### src/rtl/lc3_dmem_arbiter.sv
// LC-3 data-memory arbiter: shares one single-port SRAM between the MemAccess
// stage (with LDI/STI pointer indirection) and a DMA/loader port.
module lc3_dmem_arbiter #(
  parameter int AW           = 16,
  parameter int DW           = 16,
  parameter int MA_PRIORITY  = 1,
  parameter int DMA_MAX_WAIT = 4,
  parameter int TIMEOUT      = 15
) (
  input  logic          clock,
  input  logic          reset,
  input  logic          ma_req,
  input  logic          ma_we,
  input  logic          ma_indirect,
  input  logic [AW-1:0] ma_addr,
  input  logic [DW-1:0] ma_wdata,
  output logic [DW-1:0] ma_rdata,
  output logic          ma_done,
  output logic          ma_err,
  input  logic          dma_req,
  input  logic          dma_we,
  input  logic [AW-1:0] dma_addr,
  input  logic [DW-1:0] dma_wdata,
  output logic [DW-1:0] dma_rdata,
  output logic          dma_done,
  output logic          dma_err,
  output logic          mem_en,
  output logic          mem_we,
  output logic [AW-1:0] mem_addr,
  output logic [DW-1:0] mem_wdata,
  input  logic [DW-1:0] mem_rdata,
  input  logic          mem_rdy
);
  localparam int WCW = $clog2(DMA_MAX_WAIT + 2);
  localparam int TCW = $clog2(TIMEOUT + 2);

  typedef enum logic [1:0] {IDLE, PH1, PH2, FIN} state_t;

  state_t         state;
  logic           sel_dma;
  logic           we_q;
  logic           ind_q;
  logic           rr_last_dma;
  logic           pick_dma;
  logic [WCW-1:0] wait_cnt;
  logic [TCW-1:0] tcnt;
  logic [TCW-1:0] tcnt_inc;
  logic           timed_out;
  logic           finish;
  logic           stall;

  assign tcnt_inc  = tcnt + 1'b1;
  assign timed_out = (tcnt_inc == TCW'(TIMEOUT));

  // A phase is live while mem_en is up; the PH2 entry cycle has mem_en low.
  assign finish = mem_rdy && ((state == PH1 && !ind_q) || (state == PH2 && mem_en));
  assign stall  = !mem_rdy && (state == PH1 || (state == PH2 && mem_en));

  always_comb begin
    pick_dma = 1'b0;
    if (dma_req && !ma_req) begin
      pick_dma = 1'b1;
    end else if (dma_req && ma_req) begin
      if (MA_PRIORITY != 0) pick_dma = (wait_cnt == WCW'(DMA_MAX_WAIT));
      else                  pick_dma = !rr_last_dma;
    end
  end

  always_ff @(posedge clock) begin
    if (!reset) begin
      state       <= IDLE;
      sel_dma     <= 1'b0;
      we_q        <= 1'b0;
      ind_q       <= 1'b0;
      rr_last_dma <= 1'b0;
      wait_cnt    <= '0;
      tcnt        <= '0;
      mem_en      <= 1'b0;
      mem_we      <= 1'b0;
      mem_addr    <= '0;
      mem_wdata   <= '0;
      ma_rdata    <= '0;
      dma_rdata   <= '0;
      ma_done     <= 1'b0;
      ma_err      <= 1'b0;
      dma_done    <= 1'b0;
      dma_err     <= 1'b0;
    end else begin
      ma_done  <= 1'b0;
      ma_err   <= 1'b0;
      dma_done <= 1'b0;
      dma_err  <= 1'b0;

      case (state)
        IDLE: begin
          if (ma_req || dma_req) begin
            sel_dma     <= pick_dma;
            rr_last_dma <= pick_dma;
            ind_q       <= !pick_dma && ma_indirect;
            we_q        <= pick_dma ? dma_we : ma_we;
            mem_en      <= 1'b1;
            mem_we      <= pick_dma ? dma_we : (ma_we && !ma_indirect);
            mem_addr    <= pick_dma ? dma_addr : ma_addr;
            mem_wdata   <= pick_dma ? dma_wdata : ma_wdata;
            tcnt        <= '0;
            if (MA_PRIORITY != 0) begin
              if (pick_dma)     wait_cnt <= '0;
              else if (dma_req) wait_cnt <= wait_cnt + 1'b1;
            end
            state <= PH1;
          end
        end
        PH1: begin
          // Pointer fetched: drop the strobe for one cycle, then re-issue at the pointer.
          if (mem_rdy && ind_q) begin
            mem_en   <= 1'b0;
            mem_we   <= 1'b0;
            mem_addr <= AW'(mem_rdata);
            state    <= PH2;
          end
        end
        PH2: begin
          if (!mem_en) begin
            mem_en <= 1'b1;
            mem_we <= we_q;
            tcnt   <= '0;
          end
        end
        FIN:     state <= IDLE;
        default: state <= IDLE;
      endcase

      if (finish) begin
        mem_en <= 1'b0;
        mem_we <= 1'b0;
        state  <= FIN;
        if (sel_dma) begin
          dma_done <= 1'b1;
          if (!we_q) dma_rdata <= mem_rdata;
        end else begin
          ma_done <= 1'b1;
          if (!we_q) ma_rdata <= mem_rdata;
        end
      end

      if (stall) begin
        if (timed_out) begin
          mem_en <= 1'b0;
          mem_we <= 1'b0;
          tcnt   <= '0;
          state  <= FIN;
          if (sel_dma) dma_err <= 1'b1;
          else         ma_err  <= 1'b1;
        end else begin
          tcnt <= tcnt_inc;
        end
      end
    end
  end
endmodule

### config.mk
export PLATFORM = asap7
export DESIGN_NAME = lc3_dmem_arbiter
export DESIGN_NICKNAME = d
export VERILOG_FILES = /design/src/rtl/lc3_dmem_arbiter.sv
export SDC_FILE = /design/constraint.sdc
export NUM_CORES = 1
export LEC_CHECK = 0
export BUFFER_PORTS_ARGS = -buffer_cell BUFx2_ASAP7_75t_R
export CORE_MARGIN = 2.5
export CORE_UTILIZATION = 40
export CORNER = TC
export DETAILED_ROUTE_END_ITERATION = 10
export PLACE_DENSITY = 0.66
export SYNTH_ARGS = -nofsm -noshare
export SYNTH_HDL_FRONTEND = slang
export SYNTH_SLANG_ARGS = --single-unit
### constraint.sdc
# times in ps, capacitances in fF
create_clock -name clock -period 260 [get_ports clock]
set_input_delay 0 -clock clock [delete_from_list [all_inputs] [get_ports clock]]
set_output_delay 0 -clock clock [all_outputs]
set_load 0.5 [all_outputs]
==> results of run 1 <==
-- metrics by stage --
| step | utilization, % | total power, W | instances |
|---|---|---|---|
| final | 60.9 | 0.00107 | 907 |
| after CTS | 60.1 | 0.00106 | 892 |
| after detailed placement | 51.0 | 0.000776 | 727 |
| after global routing | 60.9 | 0.00110 | 907 |
| after floorplan | - | 0.000678 | 489 |
| after global placement | 51.0 | 0.000773 | 727 |
-- what timing repair did --
item                                    CTS  global route
hold buffers                            149            13
resized for setup                         0             1
endpoints found under the setup margin    0            15
setup buffers                             0             2
endpoints found under the hold margin    77            19
-- area by class of cell --
| cell class | instances | area share [%] |
|---|---|---|
| clock buffer | 12 | 1.59 |
| clock inverter | 4 | 1.01 |
| inverter | 88 | 4.43 |
| multi-input combinational | 279 | 32.5 |
| sequential | 83 | 27.4 |
| tap | 88 | 2.91 |
| timing repair buffer | 353 | 30.2 |
-- state kept, by name (all words and copies together), names as in the netlist, 2 cells and up --
register / flops
dma_rdata: 16
ma_rdata: 16
state: 2
mem_addr: 16
mem_wdata: 16
tcnt: 5
wait_cnt: 3
-- how the worst max path moves through the flow --
stage,endpoint,slack [ps],start,depth (start not counted)
2_1_floorplan,tcnt[2],16,state[1],7
3_3_place_gp,tcnt[2],10,state[1],6
3_5_place_dp,tcnt[2],5,state[1],6
4_1_cts,mem_addr[8],4,wait_cnt[2],7
5_1_grt,tcnt[2],0.7,state[1],6
6_report,ma_rdata[4],7,state[1],6
-- tightest hold or removal path, delay by kind of cell --
family | cells | cell delay [ps]
buffers and inverters | 3 | 54
AO/OA/AOI/OAI | 1 | 30
-- cells by family after synthesis --
family	count (synthesis)
AO/OA/AOI/OAI	154
flip-flops	83
buffers and inverters	127
AND/OR/NAND/NOR	125
-- routing by layer --
layer	part of all wire, %	wire [um]	vias to the layer above
M4	16	316	88
M2	34	653	3027
M5	5.6	108	0
M7	0	0	-
M1	-	-	2348
M6	0	0	0
M3	44	841	438
-- synth_stat cells, types with 4 or more instances --
cell type and number:
OA211x2 37, BUFx2 28, DFFHQNx1 83, OA21x2 45, AND2x2 10, NAND2x1 38
INVx1 84, OR3x1 21, BUFx6f 5, AO32x1 19, AND4x1 5, INVx2 4
AO21x1 26, AND3x1 45, AO221x1 17
-- power by group --
part	internal, W	switching, W
clock network	0.000110	0.000146
registers	0.000441	0.0000193
logic	0.000197	0.000154
==> impl_results.md, run 1 <==
- Run status: completed
- Starting Density: 41.5%
- Post-synth top area share: 40.2%
- PnR worst setup slack: 6.64 ps
- Multi-input gate area: 28.7 um2
- Die ar.: 298 um2
- Gr busiest metal: M2
- Iter 0 DRT Violations: 143
- M3 Use GR: 13.8%
- WS Path Type: flop to flop
- Mapped cell area: 60.1 um2
- Ratio of total power to cell area: 12100 nW/um2
- Xor/xnor cell area share of the yosys netlist: 0%
- Synth cell types: 27
- Worst Path Arrival: 307 ps
- I/O pins: 158
- Gpl congestion: 0.553
- First-pass GRT wire length: 2.83 mm
- Synth-to-Final Area Change: 46.8%
- Final period util: 97.4%
- M4 Resource Use GR: 5.50%
- Max VDD drop: 0.00352 V
- Clk root buf: BUFx4
- Crit Path Max Fanout: 16
- DRC: 0
- Min-Delay Path Class: input pin to flop
- Startpoint types: flop
- Worst Reg-to-Reg Cells: 6
- Chip width: 17.3 um
- Slew HR: 75.4%
- Mean Syn Cell Area: 0.123 um2
- Hold_sp: mem_rdata[4]
- Final Setup Violations: 0
- Pleak: 81.1 nW
- R2R Path End: ma_rdata[4]
- Syn Inst Count: 489
- Sequential share of the synthesized area: 40.2%
- Delay-heaviest family, CP: flip-flops
- Final Max Slew Viols: 0
- Cell row count: 44
- Clk buf depth: 2
- Share of layout cells above drive strength 1: 57.5%
- Highest-count cells in the layout ignoring fill and taps: BUFx2 (320), INVx1 (84), DFFHQNx1 (83), AND3x1 (45), OA21x2 (45)
- Final wirelength: 1.92 mm
- Yosys top cell by area: DFFHQNx1
- Hold slack: 2.64 ps
- DR pass1 iterations: 4
- Clk pin slew, worst setup/hold paths: 29 ps
- Crit path capture type: flop
- Vias per cell: 6.51
- Top_reg_cell synth: DFFHQNx1
- Worst slew pin tran: 78.7 ps
- Post-Route Skew: 4.04 ps
- R2r startpoint: state[1]
- Input/output buffers: 157
- Fraction of registers with async set/reset: 0%
- Clk Latency, worst-skew pair: 65 ps
- CTS Buf Count: 9
- Hold Crit Endpoint: dma_rdata[4]
- Total gr overflow: 0
- Commonest non-fill, non-tap cell in the layout: BUFx2
- Total GRT Usage: 7.40%
- Slowest-stage cell, CP: DFFHQNx1
- Fraction of the mapped netlist area in simple logic gates: 18.5%
- Vias: 5901
- Worst Path Required: 314 ps
- Adder-Cell Fraction of Synth Area: 0%
- Pre-CTS setup slack: 5.25 ps
- FMAX: 3950 MHz
- Dpl hpwl: 1.39 mm
- CTS tree: built
- Compound-Gate Fraction of Synth Area: 29.2%
- M2 Resource Use GR: 14.3%
- Core area: 145 um2
- Syn nets: 577
- Nets: 902
- R2R Setup Slk: 7 ps
- H-Tree Depth: 3
- Min-Delay Path Depth: 4
- Unrepaired setup endpoints after global routing: false
- Die height: 17.3 um
- FILL cells: 746
- Final instance area: 88.3 um2
- Yosys reg bits: 83
- Crit-path cells: INVx2 -> OR3x1 -> AO211x2 -> BUFx6f -> NAND2x1 -> OA211x2
- Final Critical Period: 253 ps
- Clock sinks: 83
- Synth area leaders: DFFHQNx1 (40%), OA21x2 (7.6%), OA211x2 (7.2%)
- ANT cells: 0
- YS warnings: 1
- Largest family of logic cells by synthesized area: compound AO/OA/AOI/OAI gates
- Pin count of the biggest net entering global routing: 36
- Final Hold Viols: 0
- Buffers & Inverters on Critical Path: 2
- Cell Area, Placed: 74.0 um2
- Vias in the first global route: 5376
- Setup TNS: 0 ps
- WL/cell: 2.12 um
- Sequential cell area: 24.2 um2
- Max_cap viols: 0
- Final ANT Viol Nets: 0
- Slowest stage delay, CP: 71 ps
Power figures use the tool's default switching activity.
==> run 2, diff against run 1 <==
SETUP_SLACK_MARGIN = 50.0   (was unset)
==> impl_results.md, run 2 (synthesis gave the netlist of run 1 again) <==
- Run status: completed
- Final Setup Violations: 0
- First-pass GRT wire length: 2.90 mm
- Die height: 17.3 um
- Total gr overflow: 0
- Total GRT Usage: 7.56%
- Startpoint types: flop
- R2R Setup Slk: 12 ps
- Core area: 145 um2
- Synth-to-Final Area Change: 47.0%
- Starting Density: 41.5%
- Delay-heaviest family, CP: compound AO/OA/AOI/OAI gates
- WL M4: 308 um
- DP Cell Count: 724
- Cell row count: 44
- Clk buf depth: 2
- Slew HR: 70.3%
- Clk root buf: BUFx4
- Die ar.: 298 um2
- Hold Crit Endpoint: mem_addr[0]
- CTS tree: built
- Highest-count cells in the layout ignoring fill and taps: BUFx2 (300), INVx1 (84), DFFHQNx1 (83), OA21x2 (46), AND3x1 (43)
- FILL cells: 733
- Dpl hpwl: 1.35 mm
- Final Max Slew Viols: 0
- DRC: 0
- Max_cap viols: 0
- Final Critical Period: 248 ps
- Hold_sp: mem_rdata[0]
- Input/output buffers: 157
- Vias in the first global route: 5511
- Post-Route Skew: 4.53 ps
- Slowest-stage cell, CP: DFFHQNx1
- M2 wire length: 653 um
- Nets: 897
- Max VDD drop: 0.00328 V
- Final period util: 95.3%
- Vias per cell: 6.64
- WL M3: 877 um
- Chip width: 17.3 um
- Clk pin slew, worst setup/hold paths: 24 ps
- R2R Path End: mem_we
- Clk Latency, worst-skew pair: 65 ps
- Worst Path Required: 322 ps
- Pleak: 82.7 nW
- Unrepaired setup endpoints after global routing: true
- Final std cells w/o fill: 901
- CTS Buf Count: 9
- Worst Path Arrival: 310 ps
- Share of layout cells above drive strength 1: 57.7%
- Final ANT Viol Nets: 0
- Commonest non-fill, non-tap cell in the layout: BUFx2
- DR pass1 iterations: 7
- Min-Delay Path Class: input pin to flop
- Clock sinks: 83
- Iter 0 DRT Violations: 156
- Crit path capture type: flop
- Vias: 5979
- Setup TNS: 0 ps
- Pin count of the biggest net entering global routing: 35
- Hold slack: 2.26 ps
- WL/cell: 2.18 um
- Final Hold Viols: 0
- Ratio of total power to cell area: 12000 nW/um2
- Worst Reg-to-Reg Cells: 6
- I/O pins: 158
- PnR worst setup slack: 12.1 ps
- WS Path Type: flop to flop
- Final wirelength: 1.96 mm
- R2r startpoint: state[0]
- Crit Path Max Fanout: 7
- Buffers & Inverters on Critical Path: 1
- FMAX: 4030 MHz
- Crit-path cells: BUFx6f -> AND2x2 -> OA21x2 -> AO21x1 -> OA211x2 -> OA211x2
- ANT cells: 0
- Pre-CTS setup slack: 0.650 ps
- Crit-path most repeated cell: OA211x2
- Min-Delay Path Depth: 4
- Slowest stage delay, CP: 67 ps
- H-Tree Depth: 3
- Gpl congestion: 0.601
- Worst slew pin tran: 95.0 ps
[run 2: cell count changes in the layout (fill, tap and decap cells not counted), moves of 2 or more]
cell     previous run  this run
NAND2x1            38        36
BUFx2             320       300
NAND2x2             0         2
AND3x1             45        43
BUFx6f              7        17
BUFx3              27        29
BUFx4f              0         6
[run 2: what timing repair did]
action	in CTS	in global routing
gates resized for setup	20	9
gates cloned	3	3
setup endpoints to repair	81	83
hold endpoints to repair	78	10
hold buffers	135	7
pin swaps	8	21
setup buffers	12	2
[run 2: worst register-to-register path: cells and delay by family, from the launching register on]
family | cells | stage delay (ps)
AOI/OAI and AO/OA | 4 | 126
DFF | 1 | 67
and+or+nand+nor | 1 | 26
buffers and inverters | 1 | 27
[run 2: cell type report]
type | instances | area [um2] | area share, %
clock buffer | 15 | 1.71 | 1.93
timing repair buffer | 347 | 27.0 | 30.5
multi-input combinational | 280 | 29.0 | 32.8
inverter | 88 | 3.91 | 4.42
sequential | 83 | 24.2 | 27.4
tap | 88 | 2.57 | 2.90
[run 2: power by group]
part           internal (W)  leakage, nW  switching, W
clock              0.000113         2.06      0.000125
sequential         0.000441         18.5     0.0000201
combinational      0.000208         62.1      0.000156
[run 2: worst max path at each step]
stage	from	end	slack (ps)	depth (start not counted)
floorplan	state[1]	tcnt[2]	16	7
global placement	state[1]	tcnt[2]	2	6
detailed placement	state[1]	tcnt[2]	0.6	6
CTS	state[0]	tcnt[2]	14	6
global route	state[0]	ma_rdata[1]	6	6
finish	state[0]	mem_we	12	6
[run 2: metal layers]
metal | track usage [%] | vias to the layer above
M1 | - | 2339
M2 | 14.7 | 3068
M7 | 0 | -
M6 | 0 | 2
M5 | 3.46 | 2
M3 | 14.3 | 474
M4 | 4.71 | 94
[run 2: metrics by stage]
step	cell area [um2]	total power, W	util (%)
2_1_floorplan	60.3	0.000679	-
3_3_place_gp	73.7	0.000774	50.9
3_5_place_dp	73.7	0.000777	50.9
4_1_cts	87.1	0.00106	60.1
5_1_grt	88.4	0.00110	61.0
6_report	88.4	0.00106	61.0
==> run 3, diff against run 2 <==
--- a/constraint.sdc
+++ b/constraint.sdc
@@ -4,2 +4,2 @@
 set_output_delay 0 -clock clock [all_outputs]
-set_load 0.5 [all_outputs]
+set_load 5 [all_outputs]
==> impl_results.md, run 3 (synthesis gave the netlist of run 1 again) <==
- Run status: completed
- Vias: 5987
- R2R Setup Slk: 8 ps
- Worst Path Arrival: 312 ps
- Cell row count: 44
- Final wirelength: 1.99 mm
- CP Capture Point: mem_we
- Vias in the first global route: 5649
- Clk pin slew, worst setup/hold paths: 26 ps
- Startpoint types: flop
- Total gr overflow: 0
- R2r startpoint: state[1]
- Final Hold Viols: 0
- Vias per cell: 6.54
- ANT cells: 0
- Max_cap viols: 0
- Final Max Slew Viols: 0
- Max VDD drop: 0.00341 V
- Clk Latency, worst-skew pair: 65 ps
- Worst Path Required: 320 ps
- Ratio of total power to cell area: 13400 nW/um2
- Sw Ratio: 30.8%
- Dpl hpwl: 1.36 mm
- Post-Route Skew: 4.45 ps
- Worst Reg-to-Reg Cells: 6
- Hold_sp: reset
- Pin count of the biggest net entering global routing: 30
- Sequential power share: 38.2%
- Min-Delay Path Class: input pin to flop
- Input/output buffers: 157
- Share of layout cells above drive strength 1: 58.8%
- Gpl congestion: 0.586
- Total GRT Usage: 7.69%
- Final period util: 97.0%
- Crit Path Max Fanout: 8
- Hold slack: 3.50 ps
- Total Power: 0.00121 W
- Int Power: 0.000836 W
- Clk buf depth: 2
- Final ANT Viol Nets: 0
- Iter 0 DRT Violations: 200
- R2R Path End: mem_we
- First-pass GRT wire length: 2.96 mm
- DRC: 0
- Unrepaired setup endpoints after global routing: true
- Final Critical Period: 252 ps
- Setup TNS: 0 ps
- I/O pins: 158
- Final Setup Violations: 0
- Power share of the combinational group: 35.3%
- Part of the power in the clock network: 26.5%
- WS Path Type: flop to flop
- Crit path capture type: flop
- Pleak: 85.2 nW
- CTS tree: built
- DR pass1 iterations: 4
- Core area: 145 um2
- FMAX: 3970 MHz
- Worst slew pin tran: 88.1 ps
- Slew HR: 72.5%
- WL/cell: 2.17 um
- Clock sinks: 83
- Synth-to-Final Area Change: 49.7%
- Starting Density: 41.5%
- FILL cells: 754
- Net Switching: 0.000372 W
- Die ar.: 298 um2
- CP startpoint: state[1]
- Nets: 910
- CTS Buf Count: 9
- Die height: 17.3 um
- Commonest non-fill, non-tap cell in the layout: BUFx2
- H-Tree Depth: 3
- Clk root buf: BUFx4
- Chip width: 17.3 um
- Highest-count cells in the layout ignoring fill and taps: BUFx2 (317), INVx1 (83), DFFHQNx1 (83), OA21x2 (46), AND3x1 (44)
-- run 3: changes by cell type in the layout (fill, tap and decap cells not counted), sizes merged --
cell	previous run	this run
BUF	362	376
-- run 3: per-stage QoR --
step	instances	area (um2)	worst slack (ps)	utilization, %
floorplan	489	60.3	16.0	-
global placement	725	73.8	6.32	50.9
detailed placement	725	73.8	3.06	50.9
CTS	903	88.8	12.4	61.2
global route	915	90.1	2.85	62.1
finish	915	90.1	7.84	62.1
-- run 3: layout make-up --
cell class / count / area, um2 / area share, %
Multi-Input combinational cell: 280 / 29.1 / 32.3
Timing Repair Buffer: 360 / 27.7 / 30.8
Sequential cell: 83 / 24.2 / 26.9
Inverter: 88 / 3.92 / 4.35
Tap cell: 88 / 2.57 / 2.85
Clock buffer: 16 / 2.51 / 2.78
-- run 3: repair_timing --
action	in CTS	in global routing
resized for setup	16	9
gates cloned	5	3
endpoints found under the hold margin	76	11
setup endpoints to repair	81	81
setup buffers	8	2
hold buffers	149	7
pin swaps	28	8
-- run 3: power groups by stage --
stage               registers (W)  logic, W  clock network [W]
floorplan                0.000477  0.000265                  0
global placement         0.000477  0.000362                  0
detailed placement       0.000477  0.000364                  0
CTS                      0.000461  0.000418           0.000324
global route             0.000463  0.000445           0.000335
finish                   0.000461  0.000427           0.000320
-- run 3: per-layer routing --
metal | track usage (%) | wire [um] | up-vias
M7 | 0 | 0 | -
M6 | 0 | 0 | 2
M5 | 3.52 | 119 | 4
M4 | 4.72 | 288 | 89
M3 | 14.5 | 884 | 411
M2 | 15.0 | 691 | 3115
M1 | - | - | 2366
-- run 3: critical path: stages (launching register included) --
cell,delay (ps)
DFFHQNx1,70
BUFx3,30
AND2x4,20
OA21x2,32
AO21x1,28
OA211x2,35
OA211x2,31
-- run 3: how the worst min path moves through the flow --
| stage | end | slack (ps) | cells after the start |
|---|---|---|---|
| 6_report | ma_done | 4 | 3 |
| 5_1_grt | mem_wdata[4] | 0.1 | 5 |
| 4_1_cts | ma_rdata[1] | 0.003 | 4 |
| 3_5_place_dp | ma_rdata[4] | 39 | 2 |
| 3_3_place_gp | ma_rdata[0] | 39 | 2 |
| 2_1_floorplan | dma_rdata[0] | 19 | 1 |
